[src/rtl/bcd_display_writer.sv]
// Binary-to-BCD feeder for the six-digit 7-segment Avalon-MM slave: accepts a value,
// converts it with a one-bit-per-cycle double-dabble engine and issues one write.
module bcd_display_writer #(
  parameter int         BIN_WIDTH = 20,
  parameter int         DIGITS    = 6,
  parameter logic [1:0] ADDR      = 2'd0
) (
  input  logic                 clk,
  input  logic                 reset,
  input  logic                 in_valid,
  output logic                 in_ready,
  input  logic [BIN_WIDTH-1:0] in_data,
  output logic [1:0]           avm_address,
  output logic                 avm_write,
  output logic [31:0]          avm_writedata,
  input  logic                 avm_waitrequest,
  output logic                 busy,
  output logic                 overflow,
  output logic [1:0]           dbg_state
);

  localparam int         BCD_W   = 4 * DIGITS;
  localparam int         CNT_W   = $clog2(BIN_WIDTH);
  localparam logic [63:0] MAX_VAL = 64'(10 ** DIGITS) - 64'd1;

  // in_valid/in_ready: a value is taken on any edge where both are high; in_ready is
  // high only in IDLE. avm_write holds with stable address/data until an edge with
  // avm_waitrequest low, which completes the single write for that value.
  typedef enum logic [1:0] {
    S_IDLE    = 2'd0,
    S_CONVERT = 2'd1,
    S_WRITE   = 2'd2
  } state_t;

  state_t               r_state;
  state_t               w_next_state;
  logic [BIN_WIDTH-1:0] r_bin;
  logic [BCD_W-1:0]     r_bcd;
  logic [BCD_W-1:0]     w_bcd_adj;
  logic [BCD_W-1:0]     w_bcd_shift;
  logic [CNT_W-1:0]     r_cnt;
  logic                 r_in_ready;
  logic                 r_avm_write;
  logic [31:0]          r_wdata;
  logic                 r_busy;
  logic                 r_overflow;
  logic                 w_accept;
  logic                 w_last_iter;
  logic                 w_done;
  logic                 w_ovf_in;

  assign w_accept    = (r_state == S_IDLE) && in_valid;
  assign w_last_iter = (r_state == S_CONVERT) && (r_cnt == CNT_W'(BIN_WIDTH - 1));
  assign w_done      = (r_state == S_WRITE) && !avm_waitrequest;
  assign w_ovf_in    = 64'(in_data) > MAX_VAL;

  always_comb begin
    w_bcd_adj = r_bcd;
    for (int d = 0; d < DIGITS; d++) begin
      if (r_bcd[4*d +: 4] >= 4'd5) begin
        w_bcd_adj[4*d +: 4] = r_bcd[4*d +: 4] + 4'd3;
      end
    end
  end

  assign w_bcd_shift = {w_bcd_adj[BCD_W-2:0], r_bin[BIN_WIDTH-1]};

  always_comb begin
    w_next_state = r_state;
    case (r_state)
      S_IDLE:    if (w_accept)    w_next_state = S_CONVERT;
      S_CONVERT: if (w_last_iter) w_next_state = S_WRITE;
      S_WRITE:   if (w_done)      w_next_state = S_IDLE;
      default:                    w_next_state = S_IDLE;
    endcase
  end

  always_ff @(posedge clk or posedge reset) begin
    if (reset) r_state <= S_IDLE;
    else       r_state <= w_next_state;
  end

  // Saturated inputs are replaced by 10^DIGITS-1 so the engine itself yields all nines.
  always_ff @(posedge clk or posedge reset) begin
    if (reset) begin
      r_bin       <= '0;
      r_bcd       <= '0;
      r_cnt       <= '0;
      r_in_ready  <= 1'b1;
      r_avm_write <= 1'b0;
      r_wdata     <= '0;
      r_busy      <= 1'b0;
      r_overflow  <= 1'b0;
    end else begin
      r_in_ready  <= (w_next_state == S_IDLE);
      r_busy      <= (w_next_state != S_IDLE);
      r_avm_write <= (w_next_state == S_WRITE);
      if (w_accept) begin
        r_bin      <= w_ovf_in ? MAX_VAL[BIN_WIDTH-1:0] : in_data;
        r_bcd      <= '0;
        r_cnt      <= '0;
        r_overflow <= w_ovf_in;
      end else if (r_state == S_CONVERT) begin
        r_bin <= r_bin << 1;
        r_bcd <= w_bcd_shift;
        r_cnt <= r_cnt + 1'b1;
        if (w_last_iter) r_wdata <= 32'(w_bcd_shift);
      end
    end
  end

  assign in_ready      = r_in_ready;
  assign avm_address   = ADDR;
  assign avm_write     = r_avm_write;
  assign avm_writedata = r_wdata;
  assign busy          = r_busy;
  assign overflow      = r_overflow;
  assign dbg_state     = r_state;

endmodule
[config.mk]
export PLATFORM = ihp-sg13g2
export DESIGN_NAME = bcd_display_writer
export DESIGN_NICKNAME = d
export VERILOG_FILES = /design/src/rtl/bcd_display_writer.sv
export SDC_FILE = /design/constraint.sdc
export NUM_CORES = 1
export LEC_CHECK = 0
export BUFFER_PORTS_ARGS = -buffer_cell sg13g2_buf_2
export CAP_MARGIN = 20
export CORE_ASPECT_RATIO = 0.75
export CORE_MARGIN = 24
export CORE_UTILIZATION = 45
export CTS_CLUSTER_DIAMETER = 200
export CTS_CLUSTER_SIZE = 7
export DETAILED_ROUTE_END_ITERATION = 10
export PLACE_DENSITY = 0.67
export SLEW_MARGIN = 20
export SYNTH_ARGS = -nofsm -noshare
export SYNTH_HDL_FRONTEND = slang
export SYNTH_SLANG_ARGS = --single-unit
[constraint.sdc]
create_clock -name clk -period 2.6 [get_ports clk]
set_input_delay 0.26 -clock clk [delete_from_list [all_inputs] [get_ports clk]]
set_output_delay 0.26 -clock clk [all_outputs]
set_load 0.05 [all_outputs]
== Word level (Yosys, flattened, before mapping) ==
Index checks and enable logic that the tools add are counted.

* Bits in registers: 79
* Bits of input ports: 24
* Output and inout bits: 40
* Word-level logic and storage cells: 54

* Add/sub/neg operators: 7
* $lt $le $gt $ge: 7
* Equality and inequality tests: 4
* Muxes and demuxes: 17
* Bitwise operators: 1
* Reductions and logical operators: 9

{| class="wikitable"
|+ Operator list
! operator !! number
|-
| 20-bit 2-to-1 mux || 3
|-
| 24-bit 2-to-1 mux || 2
|-
| 4-bit by 3-bit greater-or-equal comparator with 1-bit output, second input constant || 6
|-
| 4-bit by 2-bit adder with 4-bit output, second input constant || 5
|-
| 20-bit greater-than comparator, second input constant || 1
|-
| 4-bit 2-to-1 mux || 5
|-
| 5-bit 2-to-1 mux || 2
|-
| 2-bit 2-to-1 mux || 3
|-
| 2-bit one-hot mux with 3 select lines || 1
|-
| 5-bit by 1-bit adder with 5-bit output, second input constant || 1
|-
| 5-bit equality test, second input constant || 1
|-
| 2-bit equality test, second input constant || 2
|-
| 2-bit zero test || 2
|-
| 2-bit nonzero test || 2
|-
| 3-bit by 2-bit adder with 3-bit output, second input constant || 1
|-
| 1-bit logical AND || 3
|-
| 3-bit 2-to-1 mux || 1
|-
| 3-bit AND reduction || 1
|-
| 2-bit by 1-bit equality test with 1-bit output, second input constant || 1
|-
| 1-bit zero test || 1
|-
| 1-bit inverter || 1
|}

== Longest topological paths before layout ==
Gate-level depths: netlist of the first run.

* Depth in word-level cells: 5
* Gate-level depth with buffers: 7
* Mapped depth without buffers: 4

== Worst setup path before layout of the first run ==
Ideal clock, no wire load.

* Path type: register to register
* From: register r_state[0], in the netlist dbg_state[0]
* To: register r_wdata[0], in the netlist avm_writedata[0]
* Setup time: 0.123 ns
* Arrival time: 1.107 ns
* Required time: 2.477 ns
* Slack: 1.370 ns
* Cell stages (with the launch flop): 6
* Path buffers: 2
* Clock period less this slack: 1.230 ns
* Cell sequence: dfrbpq_1 -> buf_8 -> nand4_1 -> nor4_2 -> buf_2 -> mux2_1

* Word-level cells in the longest chain between the ends: 4
* Elaborated cells on any way between the ends: 6
* Those cells by class: 1 x eq/ne; 1 x bitwise; 4 x reduce/logical

{| class="wikitable"
|+ RTL lines
! what !! RTL line !! text
|-
| start: declaration || 35 || <nowiki>state_t r_state;</nowiki>
|-
| start signal: assignment || 80 || <nowiki>else r_state <= w_next_state;</nowiki>
|-
| 2-bit zero test || 52 || <nowiki>assign w_accept = (r_state == S_IDLE) && in_valid;</nowiki>
|-
| 1-bit logical AND || 52 ||
|-
| 1-bit inverter (no line) || - ||
|-
| 3-bit AND reduction (no line) (*) || - ||
|-
| end signal: assignment || 107 || <nowiki>if (w_last_iter) r_wdata <= 32'(w_bcd_shift);</nowiki>
|-
| end: declaration || 44 || <nowiki>logic [31:0] r_wdata;</nowiki>
|}

Every way passes the cells marked *; elsewhere a longest branch is shown, timed or not.
A chain may end at the register's enable or synchronous reset.

==> results of run 1 <==
[Yosys cell counts]
master    instances
a21o_1           16
a21oi_1          23
a221oi_1          6
a22oi_1          19
buf_1            19
buf_2             5
buf_4             1
buf_8             3
dfrbpq_1         78
inv_1            38
mux2_1           13
nand2_1          21
nand2b_1          5
nand3_1           2
nand3b_1          1
nand4_1           2
nor2_1           42
nor2_2            1
nor2b_1           2
nor2b_2           2
nor3_1           15
nor4_1            9
nor4_2            1
o21ai_1          59
or2_1             2
tielo             1
xnor2_1           9
[cell type report]
cell class / count / share of cell area [%]
Clock buffer: 17 / 9.27
Clock inverter: 2 / 0.135
Inverter: 38 / 2.56
Multi-Input combinational cell: 250 / 30.8
Sequential cell: 78 / 47.3
Tie cell: 10 / 0.898
Timing Repair Buffer: 86 / 9.01
[kinds of logic after synthesis]
logic type / count (synthesis)
AO/OA/AOI/OAI: 123
AND/OR/NAND/NOR: 105
flip-flops: 78
buffers and inverters: 66
multiplexers: 13
XOR/XNOR: 9
other: 1
[power breakdown]
part / switching [uW] / total [uW] / internal, uW
clock: 383 / 1310 / 922
combinational: 977 / 1530 / 548
sequential: 277 / 2660 / 2380
total: 1640 / 5490 / 3850
[metrics by stage]
step / hold WS [ns] / worst slack [ns] / cell area (sq um) / total power [uW] / utilization [%]
after floorplan: 0.262 / 0.778 / 6860 / 3760 / -
after global placement: 0.271 / 1.12 / 7320 / 4160 / 50.6
after detailed placement: 0.278 / 1.06 / 7320 / 4210 / 50.6
after CTS: 0.146 / 1.04 / 8080 / 5530 / 55.9
after global routing: 0.144 / 0.888 / 8080 / 5770 / 55.9
final: 0.154 / 1.06 / 8080 / 5490 / 55.9
[routing by layer]
layer | share of wire [%] | track usage, % | vias to the layer above
Metal3 | 48 | 10.3 | 50
Metal4 | 1.6 | 0.0611 | 2
Metal5 | 0.062 | 0 | -
Metal1 | - | - | 1575
Metal2 | 50 | 14.6 | 1428
[worst register-to-register path, stage delays in order, from the launching register on]
cell and delay [ns]:
dfrbpq_1 0.25, buf_1 0.18, buf_1 0.25, nor2_2 0.16, buf_1 0.18, buf_1 0.18
a221oi_1 0.19
[path summary, 6_finish.rpt]
path | end | cells past startpoint
setup / recovery | r_bin[3]$_DFFE_PP0P_ | 6
hold / removal | r_bin[10]$_DFFE_PP0P_ | 3
min in group asynchronous | avm_writedata[16]$_DFFE_PP0P_ | 2
hold reg to reg | overflow$_DFFE_PP0P_ | 2
setup reg to reg | r_bin[3]$_DFFE_PP0P_ | 6
max in group asynchronous | r_cnt[3]$_DFFE_PP0P_ | 5
[sequential cells by signal (all words and copies together), names as in the netlist]
signal and flops:
in_ready 1, r_cnt 5, r_bcd 24, overflow 1, avm_write 1, avm_writedata 24, dbg_state 1, r_bin 20
busy 1
==> results.md, run 1 <==
- The flow ran to the end, but the final reports show violations.
- The checks that failed: max-fanout violations.
- The maximum fanout count along the critical path is 8.
- Summing all multi-input logic gate instances after layout gives 2490 sq um.
- During tapcell insertion the tool placed 0 well taps.
- After detailed routing, the average wire length per cell comes to 26.8 um.
- Dividing total power by cell area gives a power density of 680 nW/um^2.
- The initial antenna violation count is 0.
- In this run the worst hold path is classified as input pin to flip-flop.
- Summed over all cells, the static leakage comes to 0.456 uW.
- The xor and xnor area share after synthesis is 1.92%.
- At the pin with the least slew margin, the transition time is 0.419 ns.
- The repair_antennas step left the layout with diodes totalling 0.
- The CTS tree is done.
- Adding up every negative setup slack in the final design gives 0 ns.
- The cell type with the highest aggregate area in the netlist is dfrbpq_1.
- In the routed layout, each cell is associated on average with a via count of 6.35.
- The number of nets with antenna violations after routing is 0.
- After synthesis the netlist holds a flip-flop and latch count of 78.
- The slack of the worst reg-to-reg path is 1.06 ns.
- In this run, post-CTS hold repair placed 0 buffers.
- In this run, placement finished with an instance count of 462.
- The fraction of layout instances using a drive strength above 1 is 15.6%.
- The via count of the first global-routing pass is 3193.
- The number of pins exceeding their max-slew limit in the final report is 0.
- The maximum clock frequency is 651 MHz.
- In the routed design, unresolved DRC markers number 0.
- The mean post-synth cell area is 17.2 sq um.
- The overall via count from detail_route is 3055.
- The starting density of the core is 47.0%.
- For this run, the number of Yosys warnings is 1.
- The signal on the critical path passes through buf_1 -> buf_1 -> nor2_2 -> buf_1 -> buf_1 -> a221oi_1.
- The final critical path takes up 59.0% of the cycle.
- The count of H-tree levels built during CTS is 4.
- The synthesized netlist occupies a cell area of 6790 sq um.
- The library cell used most frequently in the layout, excluding fill and tap cells, is dfrbpq_1.
- The clock sink count is 78.
- In this run the count of I/O pins placed on the die edge is 64.
- The number of buffers created by CTS is 17.
- The instance count of the mapped netlist is 395.
- After synthesis, the cell types taking the most area are dfrbpq_1 (56%), o21ai_1 (7.9%), nor2_1 (4.5%), mux2_1 (3.5%), a21oi_1 (3.1%).
- The library cell contributing the largest single delay on the critical path is dfrbpq_1.
- The fill cell instance count of the final layout is 758.
- The type of element capturing the critical path is a flip-flop.
- For this run, the number of standard cells in the final layout without fillers is 481.
- In this run, the number of DRC markers left after iteration 0 of detailed routing was 146.
- The worst min-delay path startpoint is in_data[10].
- In this run the deepest clock path goes through 2 buffers.
- The number of cells upsized or downsized after cts is 0.
- The max-fanout violation count was 1.
- In this run the critical register-to-register path is launched from avm_write$_DFF_PP0_.
- The buffer cell driving the clock tree root is buf_8.
- Summing the areas of all compound-gate instances in the mapped netlist gives 18.3% of the synthesized area.
- In this run the tool buffered the top-level ports with 53 buffer cells.
- The largest net degree at the start of global routing is 17.
- The category of the worst setup path launch point is a flip-flop.
- The die width is 190 um.
- After floorplanning, the core was divided into 27 placement rows.
- For this run, the register share of the synthesized area comes to 56.2%.
- The floorplan step set the die height to 154 um.
- Clock-pin slew was measured on the worst setup and hold paths at 0.03 ns.
- The number of library cell types mapped by synthesis is 27.
- The final hold violation count is 0.
- For the final database, setup skew stands at 0.00717 ns.
- The global-route wire length before repair is 20500 um.
- For this block, wires on Metal2 add up to 6450 um.
- The final weighted congestion of routability-driven global placement is 0.523.
- The critical path start-end classification is flip-flop to flip-flop.
- The amount of wire on Metal4 after detailed routing is 206 um.
- The required time of the critical path is 2.74 ns.
- The clock latency on the worst-skew pair is 0.30 ns.
- Of the post-synthesis cell area, the dominant cell type holds 56.2%.
- The area growth from synthesis to layout is 18.9%.
- Counting stages on the worst path, the most repeated cell is buf_1.
- The delay contributed by the slowest stage of the critical path is 0.25 ns.
- Setup repair after global routing left no endpoint under its margin.
- The sequential cells in the finished layout cover a total of 3820 sq um.
- The buffer count from post-CTS setup fixing is 0.
- The amount of wire on Metal3 after detailed routing is 6240 um.
- The final critical path time including I/O delays and setup is 1.54 ns.
- Among cell families on the critical path, the largest total delay comes from buffers and inverters.
- Setup violations remaining at the end of the flow were counted as 0.
- The data arrival time of the critical path is 1.68 ns.
- The count of buffering cells on the critical path with inverters included is 4.
- The maximum resistive drop on vdd is 6.34 mV.
- The total wirelength of the detailed-routed design is 12900 um.
- Headroom to the max-slew limit came out at 83.3%.
- The count of max-cap constraint violations is 0.
- The aggregate global-route resource usage is 6.13%.
- The simple-gate area share of the yosys netlist is 13.0%.
- For this run, the detailed router's first-pass iteration total came to 4.
- Tracing the worst setup path back leads to its startpoint at avm_write$_DFF_PP0_.
- Leaving out fill and tap cells, the most frequent cells in the layout are dfrbpq_1 (78), o21ai_1 (59), buf_2 (53).
- The die area is 29300 sq um.
- The region available for standard cell placement spans 14500 sq um.
- In the synthesized netlist, mux cells make up 3.47% of the area.
- The global route total overflow is 0.
- The number of nets in the final layout is 505.
- Detailed placement finished with a half-perimeter wire length of 9880 um.
- The main combinational cell family by area after synthesis is compound AO/OA/AOI/OAI gates.
Power figures use the tool's default switching activity.
==> run 2: changes to the inputs <==
==> constraint.sdc (replaced) <==
create_clock -name clk -period 1.48 [get_ports clk]
set_input_delay 0.148 -clock clk [delete_from_list [all_inputs] [get_ports clk]]
set_output_delay 0.148 -clock clk [all_outputs]
set_load 0.05 [all_outputs]
==> results.md, run 2 (synthesis gave the netlist of run 1 again) <==
- The overall via count from detail_route is 3100 (+1.5%).
- The number of buffers created by CTS is 17 (unchanged).
- The actual transition at the worst max-transition pin is 0.374 ns (-0.0451 ns).
- In the layout the commonest cells are dfrbpq_1 (78), o21ai_1 (59), buf_2 (56).
- The final weighted congestion of routability-driven global placement is 0.500 (-4.5%).
- The worst setup path is of the input pin to flip-flop kind.
- The internal power summed over all cells came to 6790 uW (+76%).
- The final critical path takes up 88.2% of the cycle.
- The number of pins exceeding their max-slew limit in the final report is 0 (unchanged).
- The die width is 190 um (unchanged).
- The max-fanout violation count is 1 (unchanged).
- The die height is 154 um (unchanged).
- The deepest clock path buffer count was 2 (unchanged).
- The leakage power summed over all cells was 0.449 uW (-1.5%).
- The maximum fanout count along the critical path is 7 (-1).
- Setup repair after global routing left no endpoint under its margin.
- The clock sink count is 78 (unchanged).
- The number of well taps is 0 (unchanged).
- The final count of negative-setup-slack endpoints is 0 (unchanged).
- The number of nets in the final layout is 513 (+1.6%).
- The initial antenna violation count is 0 (unchanged).
- The area of the core region is 14500 sq um (unchanged).
- The starting DRC count in detailed routing is 227 (+55%).
- The wire length on Metal2 is 6520 um (+1.2%).
- The count of standard-cell rows is 27 (unchanged).
- The total net switching power is 2900 uW (+77%).
- The data arrival time of the critical path is 1.45 ns (-0.23 ns).
- The residual DRC count is 0 (unchanged).
- STA classifies the critical path startpoint as an input pin.
- The fraction of layout instances using a drive strength above 1 was 16.6% (+0.97 points).
- The largest net degree at the start of global routing is 17 (unchanged).
- The checks that failed: max-fanout violations.
- The required time of the critical path is 1.63 ns (-1.11 ns).
- The diode insertion count for antenna repair came to 0 (unchanged).
- The worst slew slack as a fraction of its limit is 85.1% (+1.8 points).
- The final worst clock skew is 0.0131 ns (+0.00595 ns).
- The detail-routed net length per standard cell is 26.5 um (-1.2%).
- The average vias per placed instance is 6.34 (-0.19%).
- The sum of net half-perimeters after detailed placement is 9800 um (-0.81%).
- The maximum resistive drop on vdd was 9.75 mV (+54%).
- The count of max-cap constraint violations is 0 (unchanged).
- The amount of wire on Metal3 after detailed routing is 6170 um (-1.2%).
- The aggregate global-route resource usage is 6.14% (+0.013 points).
- The starting density of the core is 47.0% (unchanged).
- The number of nets with antenna violations after routing is 0 (unchanged).
- The area growth from synthesis to layout is 20.3%.
- The worst setup path is captured at a flip-flop.
- The worst path in the final design needs a cycle of 1.30 ns, including I/O delays and setup.
- The clock slew at the register clock pins of the worst setup and hold paths was 0.03 ns (about the same).
- The amount of wire on Metal4 after detailed routing is 261 um (+27%).
- The count of H-tree levels built during CTS is 4 (unchanged).
- The total I/O pin count was 64 (unchanged).
- The least setup slack across all paths after layout is 0.175 ns (-0.890 ns).
- The die area is 29300 sq um (unchanged).
- The switching part of the total is 29.9% (+0.088 points).
- The global-route wire length before repair came to 20600 um (+0.56%).
- The power share of the combinational group came to 28.1% (+0.3 points).
- The count of input and output buffers is 53 (unchanged).
- The class of the tightest hold or removal check is input pin to flip-flop.
- The CTS tree is done.
- The clock latency on the worst-skew pair is 0.30 ns (about the same).
- The power per standard cell area came to 1190 nW/um^2 (+74%).
- The worst setup timing slack at the placement stage is 0.207 ns (-0.852 ns).
- The proportion of power drawn by flip-flops and latches is 48.3% (about the same).
- The overall power consumption is 9690 uW (+77%).
- The final hold violation count is 0 (unchanged).
- The buffer cell driving the clock tree root is buf_8.
- The utilization after layout is 56.6% (+0.65 points).
- The via count of the first global-routing pass is 3184 (-0.28%).
- The first-pass iteration count of the detailed router is 4 (unchanged).
- The share of power burned in the clock network came to 23.6% (-0.2 points).
- The minimum hold slack is 0.0356 ns (-0.119 ns).
- The total wirelength of the detailed-routed design came to 13000 um (+0.40%).
- The most frequent standard cell in the layout excluding fill and tap cells is dfrbpq_1.
- The run finished, with violations left.
- The global route total overflow is 0 (unchanged).
- The maximum clock frequency is 766 MHz.
- The sum of negative setup slack is 0 ns (unchanged).
## run 2: worst max-delay path: stages
cell and delay, ns:
dlygate4sd3_1 0.36, buf_2 0.08, nor4_1 0.25, nand2_1 0.12, o21ai_1 0.34, a221oi_1 0.15
## run 2: metal layers
metal | vias up | global-route usage (%) | share of wire [%]
Metal1 | 1599 | - | -
Metal5 | - | 0 | 0
Metal4 | 0 | 0 | 2.0
Metal2 | 1438 | 14.7 | 50
Metal3 | 63 | 10.3 | 48
## run 2: layout make-up
class / count / area [sq um]
clock inverter: 2 / 10.9
sequential: 78 / 3820
timing repair buffer: 94 / 816
inverter: 38 / 209
fill: 764 / 6280
clock buffer: 17 / 749
tie: 10 / 72.6
multi-input combinational: 250 / 2490
## run 2: path summary, 6_finish.rpt
kind / cells past startpoint / from / endpoint / slack (ns)
setup / recovery: 6 / in_data[11] / r_bin[4]$_DFFE_PP0P_ / 0.18
max in group asynchronous: 4 / reset / avm_writedata[3]$_DFFE_PP0P_ / 0.85
setup reg to reg: 4 / dbg_state[0]$_DFF_PP0_ / r_bcd[14]$_DFFE_PP0P_ / 0.24
hold reg to reg: 2 / overflow$_DFFE_PP0P_ / overflow$_DFFE_PP0P_ / 0.29
min in group asynchronous: 2 / reset / avm_writedata[15]$_DFFE_PP0P_ / 0.09
hold / removal: 3 / in_data[10] / r_bin[10]$_DFFE_PP0P_ / 0.04
## run 2: repair_timing
action / 4_1_cts / 5_1_grt
gates resized for setup: 0 / 1
hold endpoints to repair: 0 / 1
setup endpoints to repair: 0 / 1
setup buffers: 0 / 0
hold buffers: 0 / 1
## run 2: stage by stage
stage          cells  cell area (sq um)
6_report         489               8170
5_1_grt          489               8170
4_1_cts          488               8150
3_5_place_dp     469               7390
3_3_place_gp     469               7390
2_1_floorplan    404               6860
## run 2: power by group through the flow
stage / sequential, uW / clock (uW) / combinational (uW)
after floorplan: 5100 / 0 / 1500
after global placement: 4680 / 0 / 2660
after detailed placement: 4700 / 0 / 2710
after CTS: 4680 / 2310 / 2740
after global routing: 4780 / 2400 / 3020
final: 4680 / 2290 / 2720
==> run 3: changes to the inputs <==
--- a/config.mk
+++ b/config.mk
@@ -10,6 +10,7 @@
 export CORE_ASPECT_RATIO = 0.75
 export CORE_MARGIN = 24
 export CORE_UTILIZATION = 45
+export CTS_BUF_LIST = sg13g2_buf_4
 export CTS_CLUSTER_DIAMETER = 200
 export CTS_CLUSTER_SIZE = 7
 export DETAILED_ROUTE_END_ITERATION = 10
==> results.md, run 3 (synthesis gave the netlist of run 1 again) <==
- The diode insertion count for antenna repair is 0 (unchanged).
- The count of H-tree levels built during CTS is 4 (unchanged).
- In this run the critical register-to-register path is captured at r_bcd[9]$_DFFE_PP0P_.
- The post-route fraction of the period consumed by the critical path is 90.2% (+2.0 points).
- The area growth from synthesis to layout is 12.6%.
- In this run the most critical hold path is launched from in_data[11].
- The critical path's most frequent cell is buf_1.
- TritonCTS built the clock tree.
- The aggregate global-route resource usage came to 5.99% (-0.15 points).
- The final count of negative-setup-slack endpoints was 0 (unchanged).
- The checks that failed: max-fanout violations.
- The final instance area came to 7650 sq um (-6.4%).
- The required time of the critical path is 1.63 ns (about the same).
- The slack of the worst reg-to-reg path is 0.15 ns (-0.09 ns).
- The initial antenna violation count is 0 (unchanged).
- The number of nets in the final layout was 512 (-0.19%).
- The data arrival time of the critical path is 1.48 ns (+0.03 ns).
- The die height is 154 um (unchanged).
- The buffer cell driving the clock tree root is buf_4.
- On the critical path the largest part of the delay comes from simple AND/OR/NAND/NOR gates.
- The via count of the first global-routing pass is 3177 (-0.22%).
- The total wirelength of the detailed-routed design is 12800 um (-1.5%).
- The total I/O pin count is 64 (unchanged).
- The deepest clock path buffer count is 2 (unchanged).
- The average vias per placed instance is 6.30 (-0.60%).
- The count of input and output buffers is 53 (unchanged).
- The worst slew slack as a fraction of its limit is 85.4% (+0.34 points).
- The number of standard cells in the final layout excluding fillers is 488 (-0.20%).
- The number of placed instances, taps included is 469 (unchanged).
- The die width came to 190 um (unchanged).
- The count of max-cap constraint violations is 0 (unchanged).
- The overall via count from detail_route is 3075 (-0.81%).
- The fraction of layout instances using a drive strength above 1 was 16.4% (-0.17 points).
- The number of well taps is 0 (unchanged).
- The flow ran to the end, but the final reports show violations.
- The global-route wire length before repair is 20200 um (-1.6%).
- Walking the worst path, the cells encountered are buf_1 -> nor2_1 -> or2_1 -> buf_1 -> nand2_1 -> o21ai_1.
- The power per standard cell area is 1080 nW/um^2 (-8.9%).
- By startpoint and endpoint, the worst setup path is classified as flip-flop to flip-flop.
- The max-fanout violation count is 1 (unchanged).
- The clock slew at the register clock pins of the worst setup and hold paths is 0.04 ns (about the same).
- The post-cts hold buffer count is 0 (unchanged).
- The final weighted congestion of routability-driven global placement is 0.500 (unchanged).
- The final hold violation count was 0 (unchanged).
- The path class of the tightest hold or removal check is input pin to flip-flop.
- The first-pass iteration count of the detailed router came to 4 (unchanged).
- The number of pins exceeding their max-slew limit in the final report is 0 (unchanged).
- The starting DRC count in detailed routing is 273 (+20%).
- The maximum fanout count along the critical path came to 8 (+1).
- The number of nets with antenna violations after routing was 0 (unchanged).
- The area of the core region was 14500 sq um (unchanged).
- The detail-routed net length per standard cell is 26.1 um (-1.3%).
- The minimum hold slack is 0.0441 ns (+0.00853 ns).
- The maximum clock frequency is 749 MHz (-2.2%).
- STA classifies the critical path endpoint as a flip-flop.
- The overall power consumption is 8260 uW (-15%).
- In this run the worst setup path begins at dbg_state[0]$_DFF_PP0_.
- The library cell contributing the largest single delay on the critical path is dfrbpq_1.
- The library cells used most frequently in the layout, excluding fill and tap cells, are dfrbpq_1 (78), o21ai_1 (59), buf_2 (56).
- The number of instances on the worst hold path is 3 (unchanged).
- The leakage power summed over all cells was 0.460 uW (+2.5%).
- The die area was 29300 sq um (unchanged).
- The clock latency on the worst-skew pair is 0.29 ns (about the same).
- Setup repair after global routing left no endpoint under its margin.
- The sum of net half-perimeters after detailed placement was 9800 um (unchanged).
- The delay contributed by the slowest stage of the critical path is 0.22 ns (-0.14 ns).
- The largest net degree at the start of global routing is 17 (unchanged).
- The starting density of the core was 47.0% (unchanged).
- The actual transition at the worst max-transition pin is 0.366 ns (-0.00862 ns).
- The depth of the most critical reg-to-reg path was 6 (+2).
- The final worst clock skew is 0.00678 ns (-0.00633 ns).
- The residual DRC count was 0 (unchanged).
- The startpoint identified for the worst register-to-register timing path is dbg_state[0]$_DFF_PP0_.
- The most frequent standard cell in the layout excluding fill and tap cells is dfrbpq_1.
- The category of the worst setup path launch point is a flip-flop.
- The number of cells upsized or downsized after cts is 0 (unchanged).
- The buffer count from post-CTS setup fixing is 0 (unchanged).
- The placed instance area is 7390 sq um (unchanged).
- For hold timing, the worst endpoint is r_bin[11]$_DFFE_PP0P_.
- The count of buffering cells on the critical path with inverters included is 2 (unchanged).
- The maximum resistive drop on vdd is 9.57 mV (-1.8%).
- The sum of negative setup slack is 0 ns (unchanged).
- The final critical path time including I/O delays and setup is 1.33 ns (+0.0295 ns).
- The global route total overflow was 0 (unchanged).
- The count of standard-cell rows is 27 (unchanged).
- The fill cell instance count of the final layout is 823 (+7.7%).
- The number of buffers created by CTS came to 17 (unchanged).
- The clock sink count is 78 (unchanged).
## run 3: worst max-delay path by stage
stage	end	slack [ns]	cells after the start
after CTS	r_bcd[9]$_DFFE_PP0P_	0.15	6
final	r_bcd[9]$_DFFE_PP0P_	0.15	6
after detailed placement	r_bcd[1]$_DFFE_PP0P_	0.21	6
after global placement	r_bcd[8]$_DFFE_PP0P_	0.28	6
after floorplan	avm_writedata[0]$_DFFE_PP0P_	0.25	5
after global routing	r_bcd[9]$_DFFE_PP0P_	0.04	6
## run 3: layer usage
metal | track usage (%) | share of wire (%) | routed length, um
Metal3 | 10.2 | 48 | 6140
Metal5 | 0 | 0 | 0
Metal4 | 0 | 1.6 | 200
Metal2 | 14.2 | 50 | 6420
## run 3: area by class of cell
class | count | area, sq um | share of cell area [%]
Inverter | 38 | 209 | 2.73
Sequential cell | 78 | 3820 | 49.9
Timing Repair Buffer | 93 | 800 | 10.5
Tie cell | 10 | 72.6 | 0.949
Multi-Input combinational cell | 250 | 2490 | 32.6
Clock buffer | 17 | 247 | 3.23
Clock inverter | 2 | 10.9 | 0.142
## run 3: report_power, final
group / total [uW] / internal (uW) / switching (uW)
logic: 2720 / 985 / 1730
clock network: 882 / 422 / 459
registers: 4670 / 4180 / 491
## run 3: stage by stage
stage / utilization (%) / setup WS [ns]
global route: 52.9 / 0.0410
global placement: 51.2 / 0.279
detailed placement: 51.2 / 0.207
floorplan: - / 0.250
finish: 52.9 / 0.146
CTS: 52.9 / 0.150
## run 3: worst min-delay path, stage by stage
cell     delay (ns)
buf_2          0.06
inv_1          0.03
o21ai_1        0.05
